<file path="src/rtl/cam_soc_sysid_regs.sv">
// cam_soc_sysid_regs
// System-ID / build-info slave on the cam_soc Avalon-MM control bus.
// Provides constant ID/timestamp/user words, a 64-bit uptime counter with a
// coherent high-word snapshot, a byte-writable scratch register and a
// FREEZE/CLEAR control register. Reads have fixed, pipelined latency.
module cam_soc_sysid_regs #(
  parameter logic [31:0] ID_VALUE     = 32'h0000_0000,
  parameter logic [31:0] TIMESTAMP    = 32'd0,
  parameter logic [31:0] USER_WORD0   = 32'h0,
  parameter logic [31:0] USER_WORD1   = 32'h0,
  parameter int          READ_LATENCY = 1,
  parameter logic [31:0] SCRATCH_RST  = 32'h0
) (
  input  logic        clock,
  input  logic        reset,
  input  logic [2:0]  address,
  input  logic        read,
  input  logic        write,
  input  logic [31:0] writedata,
  input  logic [3:0]  byteenable,
  input  logic        count_en,
  output logic [31:0] readdata,
  output logic        readdatavalid
);

  localparam logic [2:0] A_ID      = 3'd0;
  localparam logic [2:0] A_TS      = 3'd1;
  localparam logic [2:0] A_UP_LO   = 3'd2;
  localparam logic [2:0] A_UP_HI   = 3'd3;
  localparam logic [2:0] A_SCRATCH = 3'd4;
  localparam logic [2:0] A_CTRL    = 3'd5;
  localparam logic [2:0] A_USER0   = 3'd6;
  localparam logic [2:0] A_USER1   = 3'd7;

  logic [63:0] r_uptime;
  logic [31:0] r_snap;
  logic [31:0] r_scratch;
  logic        r_freeze;

  // Read pipe: stage 1 captures the mux in the accept cycle, the last stage
  // drives the outputs. Data stages only load behind a valid so the output
  // holds its last returned word between reads.
  logic [READ_LATENCY:1]       r_vld_pipe;
  logic [READ_LATENCY:1][31:0] r_dat_pipe;

  logic [31:0] w_rd_mux;
  logic        w_ctrl_wr;
  logic        w_clear;
  logic        w_scr_wr;
  logic        w_snap_ld;

  // CTRL only lives in byte lane 0; a write without lane 0 does nothing to it.
  assign w_ctrl_wr = write && (address == A_CTRL) && byteenable[0];
  assign w_clear   = w_ctrl_wr && writedata[1];
  assign w_scr_wr  = write && (address == A_SCRATCH);
  assign w_snap_ld = read && (address == A_UP_LO);

  // Read data mux, evaluated on pre-edge register state.
  always_comb begin
    w_rd_mux = 32'h0;
    case (address)
      A_ID:      w_rd_mux = ID_VALUE;
      A_TS:      w_rd_mux = TIMESTAMP;
      A_UP_LO:   w_rd_mux = r_uptime[31:0];
      A_UP_HI:   w_rd_mux = r_snap;
      A_SCRATCH: w_rd_mux = r_scratch;
      A_CTRL:    w_rd_mux = {31'h0, r_freeze};
      A_USER0:   w_rd_mux = USER_WORD0;
      A_USER1:   w_rd_mux = USER_WORD1;
      default:   w_rd_mux = 32'h0;
    endcase
  end

  // Uptime counter: CLEAR wins over counting; FREEZE is the pre-write value.
  always_ff @(posedge clock) begin
    if (reset) begin
      r_uptime <= 64'h0;
    end else if (w_clear) begin
      r_uptime <= 64'h0;
    end else if (count_en && !r_freeze) begin
      r_uptime <= r_uptime + 64'd1;
    end
  end

  // High-word snapshot taken alongside every low-word read.
  always_ff @(posedge clock) begin
    if (reset) begin
      r_snap <= 32'h0;
    end else if (w_snap_ld) begin
      r_snap <= r_uptime[63:32];
    end
  end

  // FREEZE bit; CLEAR is a pulse and is not stored.
  always_ff @(posedge clock) begin
    if (reset) begin
      r_freeze <= 1'b0;
    end else if (w_ctrl_wr) begin
      r_freeze <= writedata[0];
    end
  end

  // Scratch register with per-byte write enables.
  always_ff @(posedge clock) begin
    if (reset) begin
      r_scratch <= SCRATCH_RST;
    end else if (w_scr_wr) begin
      for (int b = 0; b < 4; b++) begin
        if (byteenable[b]) r_scratch[8*b +: 8] <= writedata[8*b +: 8];
      end
    end
  end

  // Fixed-latency read pipe; reset flushes every in-flight read.
  always_ff @(posedge clock) begin
    if (reset) begin
      r_vld_pipe <= '0;
      r_dat_pipe <= '0;
    end else begin
      r_vld_pipe[1] <= read;
      if (read) r_dat_pipe[1] <= w_rd_mux;
      for (int k = 2; k <= READ_LATENCY; k++) begin
        r_vld_pipe[k] <= r_vld_pipe[k-1];
        if (r_vld_pipe[k-1]) r_dat_pipe[k] <= r_dat_pipe[k-1];
      end
    end
  end

  // A valid already in the last stage is suppressed while reset is high so
  // nothing is reported from the reset cycle onward.
  assign readdata      = r_dat_pipe[READ_LATENCY];
  assign readdatavalid = r_vld_pipe[READ_LATENCY] && !reset;

endmodule
</file>
<file path="config.mk">
export PLATFORM = ihp-sg13g2
export DESIGN_NAME = cam_soc_sysid_regs
export DESIGN_NICKNAME = d
export VERILOG_FILES = /design/src/rtl/cam_soc_sysid_regs.sv
export SDC_FILE = /design/constraint.sdc
export NUM_CORES = 1
export LEC_CHECK = 0
export ABC_AREA = 0
export ABC_CLOCK_PERIOD_IN_PS = 1900
export BUFFER_PORTS_ARGS = -buffer_cell sg13g2_buf_2
export CAP_MARGIN = 25
export CELL_PAD_IN_SITES_DETAIL_PLACEMENT = 0
export CELL_PAD_IN_SITES_GLOBAL_PLACEMENT = 1
export CORE_MARGIN = 22
export CORE_UTILIZATION = 45
export DETAILED_ROUTE_END_ITERATION = 8
export PLACE_DENSITY_LB_ADDON = 0.1
export RECOVER_POWER = 100
export SLEW_MARGIN = 20
export SYNTH_ARGS = -nofsm -noshare
export SYNTH_HDL_FRONTEND = slang
export SYNTH_SLANG_ARGS = --single-unit
export TNS_END_PERCENT = 30
</file>
<file path="constraint.sdc">
create_clock -name clock -period 1.9 [get_ports clock]
set_input_delay 0.19 -clock clock [delete_from_list [all_inputs] [get_ports clock]]
set_output_delay 0.19 -clock clock [all_outputs]
set_load 0.02 [all_outputs]
</file>
Word-level counts from Yosys, hierarchy flattened --
Cells that the tools add are included.
Cells by class: $add $sub $neg 1, equality and inequality tests 7, mux-type cells 1, reduce and logical (&&, ||, !) cells 16
Operators by type and width (count):
- 32-bit one-hot mux with 5 select lines | 1
- 64-bit by 1-bit adder with 64-bit output (second input constant) | 1
- 3-bit == test (second input constant) | 4
- 2-bit AND reduction | 4
- 1-bit logical AND | 7
- 3-bit by 2-bit == test with 1-bit output (second input constant) | 2
- 4-bit OR reduction | 1
- 3-bit by 1-bit == test with 1-bit output (second input constant) | 1
- 3-bit logical NOT | 1
- 1-bit logical NOT | 2
- 2-bit OR reduction | 1
Word-level totals: bits in registers 162, input port bits 44, output and inout bits 33, logic and storage cells 34

Depth between registers and ports, before layout --
Gate-level depths: netlist of the first run.
depth in word-level cells 5, mapped depth 9, mapped depth without buffers 5

Least setup slack after synthesis of the first run --
No wires, ideal clock.
kind register to register, from register r_uptime[18], to register r_uptime[44], library setup time 0.125 ns, data arrival time 1.219 ns, required time 1.775 ns, path slack 0.556 ns, cell stages (with the launch flop) 8, path buffers 2, period minus slack after synthesis 1.344 ns, cell sequence dfrbpq_1 nand4_1 nor4_2 nand4_1 buf_4 buf_8 or3_1 a21oi_2
On the way: cells in the longest elaborated chain, start to end 1
Ends and longest elaborated chain:
- from (decl) | RTL line 35 | logic [63:0] r_uptime;
- from (signal assigned) | RTL line 81 | r_uptime <= r_uptime + 64'd1;
- 64-bit by 1-bit adder with 64-bit output | RTL line 81
No other way between the ends. A chain may end at the register's enable or synchronous reset.

Final worst setup path of the first run --
from register r_uptime[8], to register r_uptime[59]
The elaborated chain is that of the path after synthesis.

==> results.ini, run 1 <==
[outcome]
outcome = finished, violations left
violations = fanout limit

[floorplanning]
fp-row-count = 48
tap_cells = 0
initial_utilization = 0.452
ioPinCount = 77
core_um2 = 33000
dieArea_um2 = 51100
die_w_um = 226
die_y_um = 226

[job]
cap_violations = 0

[critical_path]
worstPathRequired_ps = 2140
startpoint_type = flop
cp.arrival_ps = 1920
crit_path_max_fanout = 8
reg2reg_to = r_uptime[59]$_SDFFE_PP0P_
r2r_start = r_uptime[8]$_SDFFE_PP0P_
rr_worst_depth = 8
end_kind = flop
reg2reg_slack_ps = 220
critPathKind = flop to flop

[cells_and_area]
syn2layout_area_growth_pct = 25.4
fin_cells = 1237
antenna_cells = 0
drive_gt1_frac = 0.0792
fin_nets = 1281
final_cell_mix = dfrbpq_1, tiehi, buf_1
final_area_um2 = 18700

[detailed_routing]
drc = 0
ant_nets = 0
drtIter0Drc = 236
wl_per_cell_um = 22.8
routed_wl_um = 28200
dr.pass1.iters = 4
vias = 6690
drt-vias-per-instance = 5.41

[timing]
drv_fanout = 1
whs_ps = 17.2
drv_slew = 0
setup_viol = 0
fin_skew_ps = 5.69
finalSetupTns_ps = 0
hold_violations = 0
fin_crit_sh = 0.885
rsz0062_at_grt = false
max-slew-margin-rel = 0.856
layout_min_cycle_time_ps = 1680
worst_pin_slew_ps = 360
fmax_ghz = 0.595

[place]
port_buffers = 76
dp_cells = 1160
dp_hpwl_um = 21800
placed_area_um2 = 16900
gp_congestion = 0.550

[cts]
tritoncts = built
insertion_delay_ps = 370
path_clk_slew_ps = 30
postCtsSetupRepairBufs = 0
cts_root_buf = buf_8
cts.path.max_buffers = 3
cts_max_level = 5
cts.sinks = 162
numCtsBuffers = 49

[logic_synthesis]
synth.avg_cell_area_um2 = 16.6
yosysUniqueCellTypes = 30
syn_area_um2 = 14900
ys_ff_latch = 162
yosys_warnings = 1
yosysSeqAreaShare = 0.532
synthCells = 902
ys.flop_type = dfrbpq_1

[pwr]
peakVddDrop_v = 0.00509
p_leak_nw = 974
powerDensity_nw_per_um2 = 462

[global_route]
grt-busiest-layer = Metal2
overflow = 0
grt_usage = 0.0757
grt_pass1_vias = 7116
antenna_found_initial = 0
metal2_usage = 0.170
grt_util_metal3 = 0.135
grt_pass1_wl_um = 45100
grt_max_degree = 17
use_metal4 = 0

[min_path]
min_from = writedata[18]
hold_end = r_scratch[18]$_SDFFE_PP0P_
holdPathStages = 3
hp-class = primary input to flop

routing by layer:
metal	vias up	share of wire	wire length, µm
Metal5	-	0	0
Metal4	0	0.012	339
Metal3	41	0.50	14200
Metal2	2948	0.48	13700
Metal1	3701	-	-
synthesized netlist by cell type (7+ instances only):
master / count / share of area
a22oi_1: 32 / 0.023
or3_1: 23 / 0.020
nor3_1: 7 / 0.0043
nand3_1: 19 / 0.012
dfrbpq_1: 162 / 0.53
nor2b_1: 37 / 0.022
nor2_1: 81 / 0.039
inv_1: 22 / 0.0080
buf_1: 65 / 0.032
xor2_1: 17 / 0.017
nand2_1: 122 / 0.059
nand2b_1: 32 / 0.019
and2_1: 11 / 0.0067
nand4_1: 25 / 0.018
xnor2_1: 14 / 0.014
o21ai_1: 38 / 0.023
mux2_1: 31 / 0.038
a21oi_1: 118 / 0.072
buf_2: 7 / 0.0043
sequential cells by signal, summed over array words and instances (netlist names):
register	cells
r_snap	32
r_freeze	1
r_uptime	64
r_scratch	32
r_vld_pipe	1
readdata	32
metrics by stage:
stage / worst slack, ps / utilization / total power [mW]
5_1_grt: 82.3 / 0.567 / 8.89
2_1_floorplan: 556 / - / 4.91
3_5_place_dp: 334 / 0.511 / 5.02
3_3_place_gp: 336 / 0.511 / 5.02
6_report: 219 / 0.567 / 8.65
4_1_cts: 319 / 0.570 / 8.70
kinds of logic (layout without fill, tap and decap cells):
| family | count (synthesis) | after routing | share of synthesized area |
|---|---|---|---|
| buf+inv | 99 | 273 | 0.0506 |
| other cells | 1 | 162 | 0.000486 |
| xor+xnor | 31 | 31 | 0.0301 |
| compound gates | 193 | 193 | 0.123 |
| mux | 31 | 31 | 0.0377 |
| simple gates | 385 | 385 | 0.227 |
| flops | 162 | 162 | 0.532 |
critical path, cell delays in order, from the launching register on:
cell      delay (ps)
dfrbpq_1         210
nand4_1          210
nor4_1           190
buf_1            210
nand4_1          140
buf_1            170
buf_1            170
or3_1            170
a21oi_1           80
worst max path at each step:
stage,slack (ps),cells past startpoint,endpoint,start
after floorplan,560,7,r_uptime[44]$_SDFFE_PP0P_,r_uptime[18]$_SDFFE_PP0P_
after global placement,340,6,r_uptime[60]$_SDFFE_PP0P_,r_uptime[43]$_SDFFE_PP0P_
after detailed placement,330,8,r_uptime[62]$_SDFFE_PP0P_,address[2]
after CTS,320,7,r_uptime[59]$_SDFFE_PP0P_,r_uptime[34]$_SDFFE_PP0P_
after global routing,80,8,r_uptime[60]$_SDFFE_PP0P_,r_uptime[5]$_SDFFE_PP0P_
final,220,8,r_uptime[59]$_SDFFE_PP0P_,r_uptime[8]$_SDFFE_PP0P_
what timing repair did:
| action | in CTS | in global routing |
|---|---|---|
| hold buffers | 25 | 1 |
| resized for setup | 0 | 0 |
| endpoints found under the hold margin | 26 | 1 |
layout make-up:
| cell class | instances | area [µm²] |
|---|---|---|
| clock buffers | 49 | 1500 |
| multi-input cells | 640 | 6210 |
| tie cells | 162 | 1180 |
| inverters | 22 | 120 |
| repair buffers | 200 | 1760 |
| clock inverters | 2 | 10.9 |
| fillers | 1873 | 14300 |
| flip-flops and latches | 162 | 7940 |
where the power goes:
group | internal [mW] | switching [mW]
Sequential | 4.67 | 0.0141
Combinational | 0.132 | 0.188
Clock | 2.50 | 1.15
Power figures use the tool's default switching activity.
==> run 2: changes to the inputs <==
CORE_UTILIZATION = 30   (was 45)
==> run 2 against run 1 <==
The flow still finishes with violations (fanout limit). Routed wire length grew 13%. Via count is 1.5% higher. Largest power group unchanged. Largest cell class unchanged. Critical path type unchanged. Final area is 0.58% higher. Global-route usage shrank 1.6 points.
==> results.ini, run 2 (synthesized netlist as in run 1, its figures left out) <==
[job]
cap_violations = 0  ; unchanged

[critical_path]
cpPeakStageDelay_ps = 300  ; +90 ps
path_cells = nand4_1 -> nor4_1 -> buf_1 -> buf_1 -> nand4_1 -> or3_1 -> a21oi_1
crit_path_max_fanout = 8  ; unchanged
crit_slowest_cell = nand4_1
startpoint_type = flop
critPathKind = flop to flop
cp.arrival_ps = 1890  ; -30 ps
end_kind = flop
worstPathRequired_ps = 2140  ; about the same

[cells_and_area]
fin_nets = 1289  ; +0.62%
fin_cells = 1245  ; +0.65%
largest_reg_flops = 64  ; unchanged
drive_gt1_frac = 0.0755  ; -0.00372
max_flop_register = r_uptime
antenna_cells = 0  ; unchanged
final_cell_mix = dfrbpq_1, tiehi, buf_1
syn2layout_area_growth_pct = 26.2
final_area_um2 = 18800  ; +0.58%
final_util = 0.386  ; -0.182

[pwr]
powerDensity_nw_per_um2 = 461  ; -0.21%
finalPower_mw = 8.68  ; +0.37%
p_int_mw = 7.31  ; +0.15%
power_frac_seq = 0.540  ; -0.002
switching_power_mw = 1.37  ; +1.4%
peakVddDrop_v = 0.00903  ; +77%
swShare = 0.157  ; +0.00167
clkPwrFrac = 0.421  ; about the same
p_leak_nw = 1950  ; +100%
combPwrFrac = 0.039  ; +0.002

[cts]
post_cts_resized = 0  ; unchanged
cts.path.max_buffers = 3  ; unchanged
numCtsBuffers = 49  ; unchanged
cts_max_level = 5  ; unchanged
insertion_delay_ps = 370  ; about the same
tritoncts = built
cts.sinks = 162  ; unchanged
path_clk_slew_ps = 30  ; about the same
cts_root_buf = buf_8

[floorplanning]
die_w_um = 267  ; +18%
tap_cells = 0  ; unchanged
dieArea_um2 = 71300  ; +39%
initial_utilization = 0.306  ; -0.147
die_y_um = 267  ; +18%
core_um2 = 48800  ; +48%
fp-row-count = 58  ; +21%
ioPinCount = 77  ; unchanged

[timing]
drv_slew = 0  ; unchanged
finalSetupTns_ps = 0  ; unchanged
whs_ps = 87.8  ; +70.7 ps
timing.final.ws_setup_ps = 252  ; +33.0 ps
max-slew-margin-rel = 0.878  ; +0.0218
fmax_ghz = 0.607  ; +2.0%
fin_crit_sh = 0.867  ; -0.0174
rsz0062_at_grt = false
layout_min_cycle_time_ps = 1650  ; -33.0 ps
drv_fanout = 1  ; unchanged
hold_violations = 0  ; unchanged
worst_pin_slew_ps = 305  ; -54.8 ps
setup_viol = 0  ; unchanged
fin_skew_ps = 5.69  ; -0.000640 ps

[detailed_routing]
dr.pass1.iters = 4  ; unchanged
ant_nets = 0  ; unchanged
drc = 0  ; unchanged
drtIter0Drc = 206  ; -13%
routed_wl_um = 31900  ; +13%
vias = 6790  ; +1.5%
drt-vias-per-instance = 5.45  ; +0.84%
wl_per_cell_um = 25.6  ; +12%

[global_route]
grt_pass1_wl_um = 49200  ; +9.0%
grt_pass1_vias = 7290  ; +2.4%
overflow = 0  ; unchanged
antenna_found_initial = 0  ; unchanged
grt_max_degree = 17  ; unchanged
grt_usage = 0.0599  ; -0.0157

[place]
gp_congestion = 0.511  ; -7.1%
dp_slack_ps = 206  ; -127 ps
dp_hpwl_um = 24700  ; +13%
dp_cells = 1161  ; +0.086%
placed_area_um2 = 16900  ; +0.11%
port_buffers = 76  ; unchanged

[min_path]
hp-class = primary input to flop

[outcome]
violations = fanout limit
outcome = finished, violations left

==> run 2: worst max-delay path, delay by kind of cell (launching register included) <==
kind | cells | cell delay (ps)
simple gates | 4 | 840
buf+inv | 2 | 400
flops | 1 | 210
compound gates | 1 | 70
==> run 2: cell type report <==
| type | count | area, µm² |
|---|---|---|
| Fill cell | 3149 | 30000 |
| Sequential cell | 162 | 7940 |
| Tie cell | 162 | 1180 |
| Multi-Input combinational cell | 640 | 6190 |
| Clock inverter | 2 | 10.9 |
| Inverter | 22 | 120 |
| Timing Repair Buffer | 208 | 1900 |
| Clock buffer | 49 | 1500 |
==> run 2: worst paths after layout <==
path | from | end | slack [ps] | cells past startpoint
worst min-delay path | read | readdata[11]$_SDFFE_PP0P_ | 90 | 3
worst max-delay path | r_uptime[48]$_SDFFE_PP0P_ | r_uptime[54]$_SDFFE_PP0P_ | 250 | 7
worst min register to register | r_snap[21]$_SDFFE_PP0P_ | r_snap[21]$_SDFFE_PP0P_ | 300 | 2
worst max register to register | r_uptime[48]$_SDFFE_PP0P_ | r_uptime[54]$_SDFFE_PP0P_ | 250 | 7
==> run 2: power groups by stage <==
stage	clock network, mW	registers (mW)	logic, mW
floorplan	0	4.74	0.171
global placement	0	4.73	0.307
detailed placement	0	4.73	0.307
CTS	3.74	4.69	0.348
global route	3.89	4.69	0.382
finish	3.66	4.69	0.339
==> run 2: timing repair <==
| action | CTS | global route |
|---|---|---|
| endpoints found under the hold margin | 32 | 2 |
| hold buffers | 32 | 1 |
| setup buffers | 0 | 0 |
==> run 2: per-layer routing <==
| layer | wire [µm] | vias up | GRT usage |
|---|---|---|---|
| Metal2 | 15600 | 3038 | 0.135 |
| Metal4 | 367 | 0 | 0 |
| Metal3 | 15900 | 35 | 0.107 |
| Metal1 | - | 3717 | - |
| Metal5 | 0 | - | 0 |
==> run 3: changes to the inputs <==
CORE_ASPECT_RATIO = 0.8   (was unset)
==> run 3 against run 2 <==
Die area increased by 0.17%. Routed wire length increased by 1.7%. Power hardly changed. Largest power group unchanged. Sequential power is essentially flat. Critical path type unchanged. Sequential cell count stayed put. The run still ends with fanout limit unresolved. Combinational power about the same. Hold slack better by 4.1 ps.
==> results.ini, run 3 (synthesized netlist as in run 1, its figures left out) <==
[cells_and_area]
max_flop_register = r_uptime
fillers = 3138  ; -0.35%
largest_reg_flops = 64  ; unchanged
drive_gt1_frac = 0.0766  ; +0.00111
syn2layout_area_growth_pct = 26.6
final_cell_mix = dfrbpq_1, tiehi, buf_1
antenna_cells = 0  ; unchanged
fin_nets = 1297  ; +0.62%

[cts]
cts.path.max_buffers = 3  ; unchanged
post_cts_resized = 0  ; unchanged
cts_max_level = 5  ; unchanged
numCtsBuffers = 49  ; unchanged
path_clk_slew_ps = 30  ; about the same
cts_root_buf = buf_8
postCtsSetupRepairBufs = 0  ; unchanged
holdBufCountCts = 33  ; +3.1%
tritoncts = built
insertion_delay_ps = 370  ; about the same
cts.sinks = 162  ; unchanged

[critical_path]
crit_path_max_fanout = 8  ; unchanged
cpPeakStageDelay_ps = 320  ; +20 ps
startpoint_type = flop
path_cells = nand3b_1 -> nor4_2 -> nand4_1 -> buf_1 -> buf_1 -> or3_1 -> a21oi_1
worstPathRequired_ps = 2140  ; about the same
critPathMostFrequentCell = buf_1
crit_slowest_cell = nand3b_1
cp.arrival_ps = 1900  ; about the same
end_kind = flop
critPathKind = flop to flop

[global_route]
grt_max_degree = 17  ; unchanged
grt_pass1_vias = 7425  ; +1.9%
antenna_found_initial = 0  ; unchanged
grt_pass1_wl_um = 49800  ; +1.2%
overflow = 0  ; unchanged
grt_usage = 0.0609  ; +0.000950

[timing]
setup_viol = 0  ; unchanged
layout_min_cycle_time_ps = 1660  ; +6.86 ps
drv_slew = 0  ; unchanged
fmax_ghz = 0.604  ; -0.41%
fin_skew_ps = 5.22  ; -0.471 ps
drv_fanout = 1  ; unchanged
timing.final.ws_setup_ps = 245  ; -6.86 ps
rsz0062_at_grt = false
worst_pin_slew_ps = 404  ; +98.7 ps
max-slew-margin-rel = 0.839  ; -0.0394
fin_crit_sh = 0.871  ; +0.00361
finalSetupTns_ps = 0  ; unchanged
hold_violations = 0  ; unchanged

[detailed_routing]
vias = 6779  ; -0.16%
drtIter0Drc = 267  ; +30%
dr.pass1.iters = 4  ; unchanged
routed_wl_um = 32400  ; +1.7%
wl_per_cell_um = 25.9  ; +1.0%
ant_nets = 0  ; unchanged
drc = 0  ; unchanged
drt-vias-per-instance = 5.41  ; -0.80%

[floorplanning]
core_um2 = 49000  ; +0.28%
tap_cells = 0  ; unchanged
die_y_um = 244  ; -8.8%
dieArea_um2 = 71500  ; +0.17%
ioPinCount = 77  ; unchanged
fp-row-count = 52  ; -10%
die_w_um = 293  ; +9.9%
initial_utilization = 0.305  ; -0.000861

[place]
port_buffers = 76  ; unchanged
dp_slack_ps = 210  ; +4.15 ps
dp_hpwl_um = 25100  ; +1.5%
gp_congestion = 0.487  ; -4.6%

[outcome]
violations = fanout limit
outcome = finished, violations left

[pwr]
peakVddDrop_v = 0.00674  ; -25%
p_leak_nw = 1960  ; +0.42%
powerDensity_nw_per_um2 = 460  ; -0.23%

[min_path]
hp-class = primary input to flop

[job]
cap_violations = 0  ; unchanged

==> run 3: worst paths after layout <==
path,startpoint,to,slack [ps],cells past startpoint
setup / recovery,r_freeze$_SDFFE_PP0P_,r_uptime[44]$_SDFFE_PP0P_,240,7
hold / removal,count_en,r_uptime[0]$_SDFFE_PP0P_,90,4
setup reg to reg,r_freeze$_SDFFE_PP0P_,r_uptime[44]$_SDFFE_PP0P_,240,7
hold reg to reg,r_snap[15]$_SDFFE_PP0P_,r_snap[15]$_SDFFE_PP0P_,290,2
==> run 3: metrics by stage <==
step	power (mW)	cell area, µm²	util	hold slack (ps)	instances
after detailed placement	5.04	17000	0.347	291	1169
after global placement	5.04	17000	0.347	289	1168
after global routing	8.96	18900	0.386	74.1	1253
after floorplan	4.91	16100	-	278	1063
final	8.69	18900	0.386	92.0	1253
after CTS	8.77	19000	0.389	71.1	1253
==> run 3: worst max-delay path, delay by kind of cell, from the launching register on <==
family / cells / cell delay, ps
and+or+nand+nor: 4 / 920
buffers and inverters: 2 / 340
AOI/OAI and AO/OA: 1 / 70
DFF: 1 / 190
==> run 3: routing by layer <==
| layer | vias to the layer above | GRT usage | wire length [µm] |
|---|---|---|---|
| Metal5 | - | 0 | 0 |
| Metal4 | 0 | 0 | 104 |
| Metal3 | 19 | 0.117 | 17300 |
| Metal2 | 3026 | 0.127 | 15000 |
| Metal1 | 3734 | - | - |
==> run 3: power by group <==
| part | total (mW) | switching (mW) | internal (mW) |
|---|---|---|---|
| Sequential | 4.69 | 0.0143 | 4.67 |
| Clock | 3.66 | 1.16 | 2.50 |
| Combinational | 0.342 | 0.199 | 0.143 |
| Total | 8.69 | 1.37 | 7.31 |
==> run 3: cell type report <==
| type | count | area (µm²) | area share |
|---|---|---|---|
| flip-flops and latches | 162 | 7940 | 0.420 |
| multi-input cells | 640 | 6200 | 0.328 |
| repair buffers | 216 | 1950 | 0.103 |
| clock buffers | 49 | 1500 | 0.0796 |
| tie cells | 162 | 1180 | 0.0622 |
| inverters | 22 | 120 | 0.00634 |
| clock inverters | 2 | 10.9 | 0.000576 |
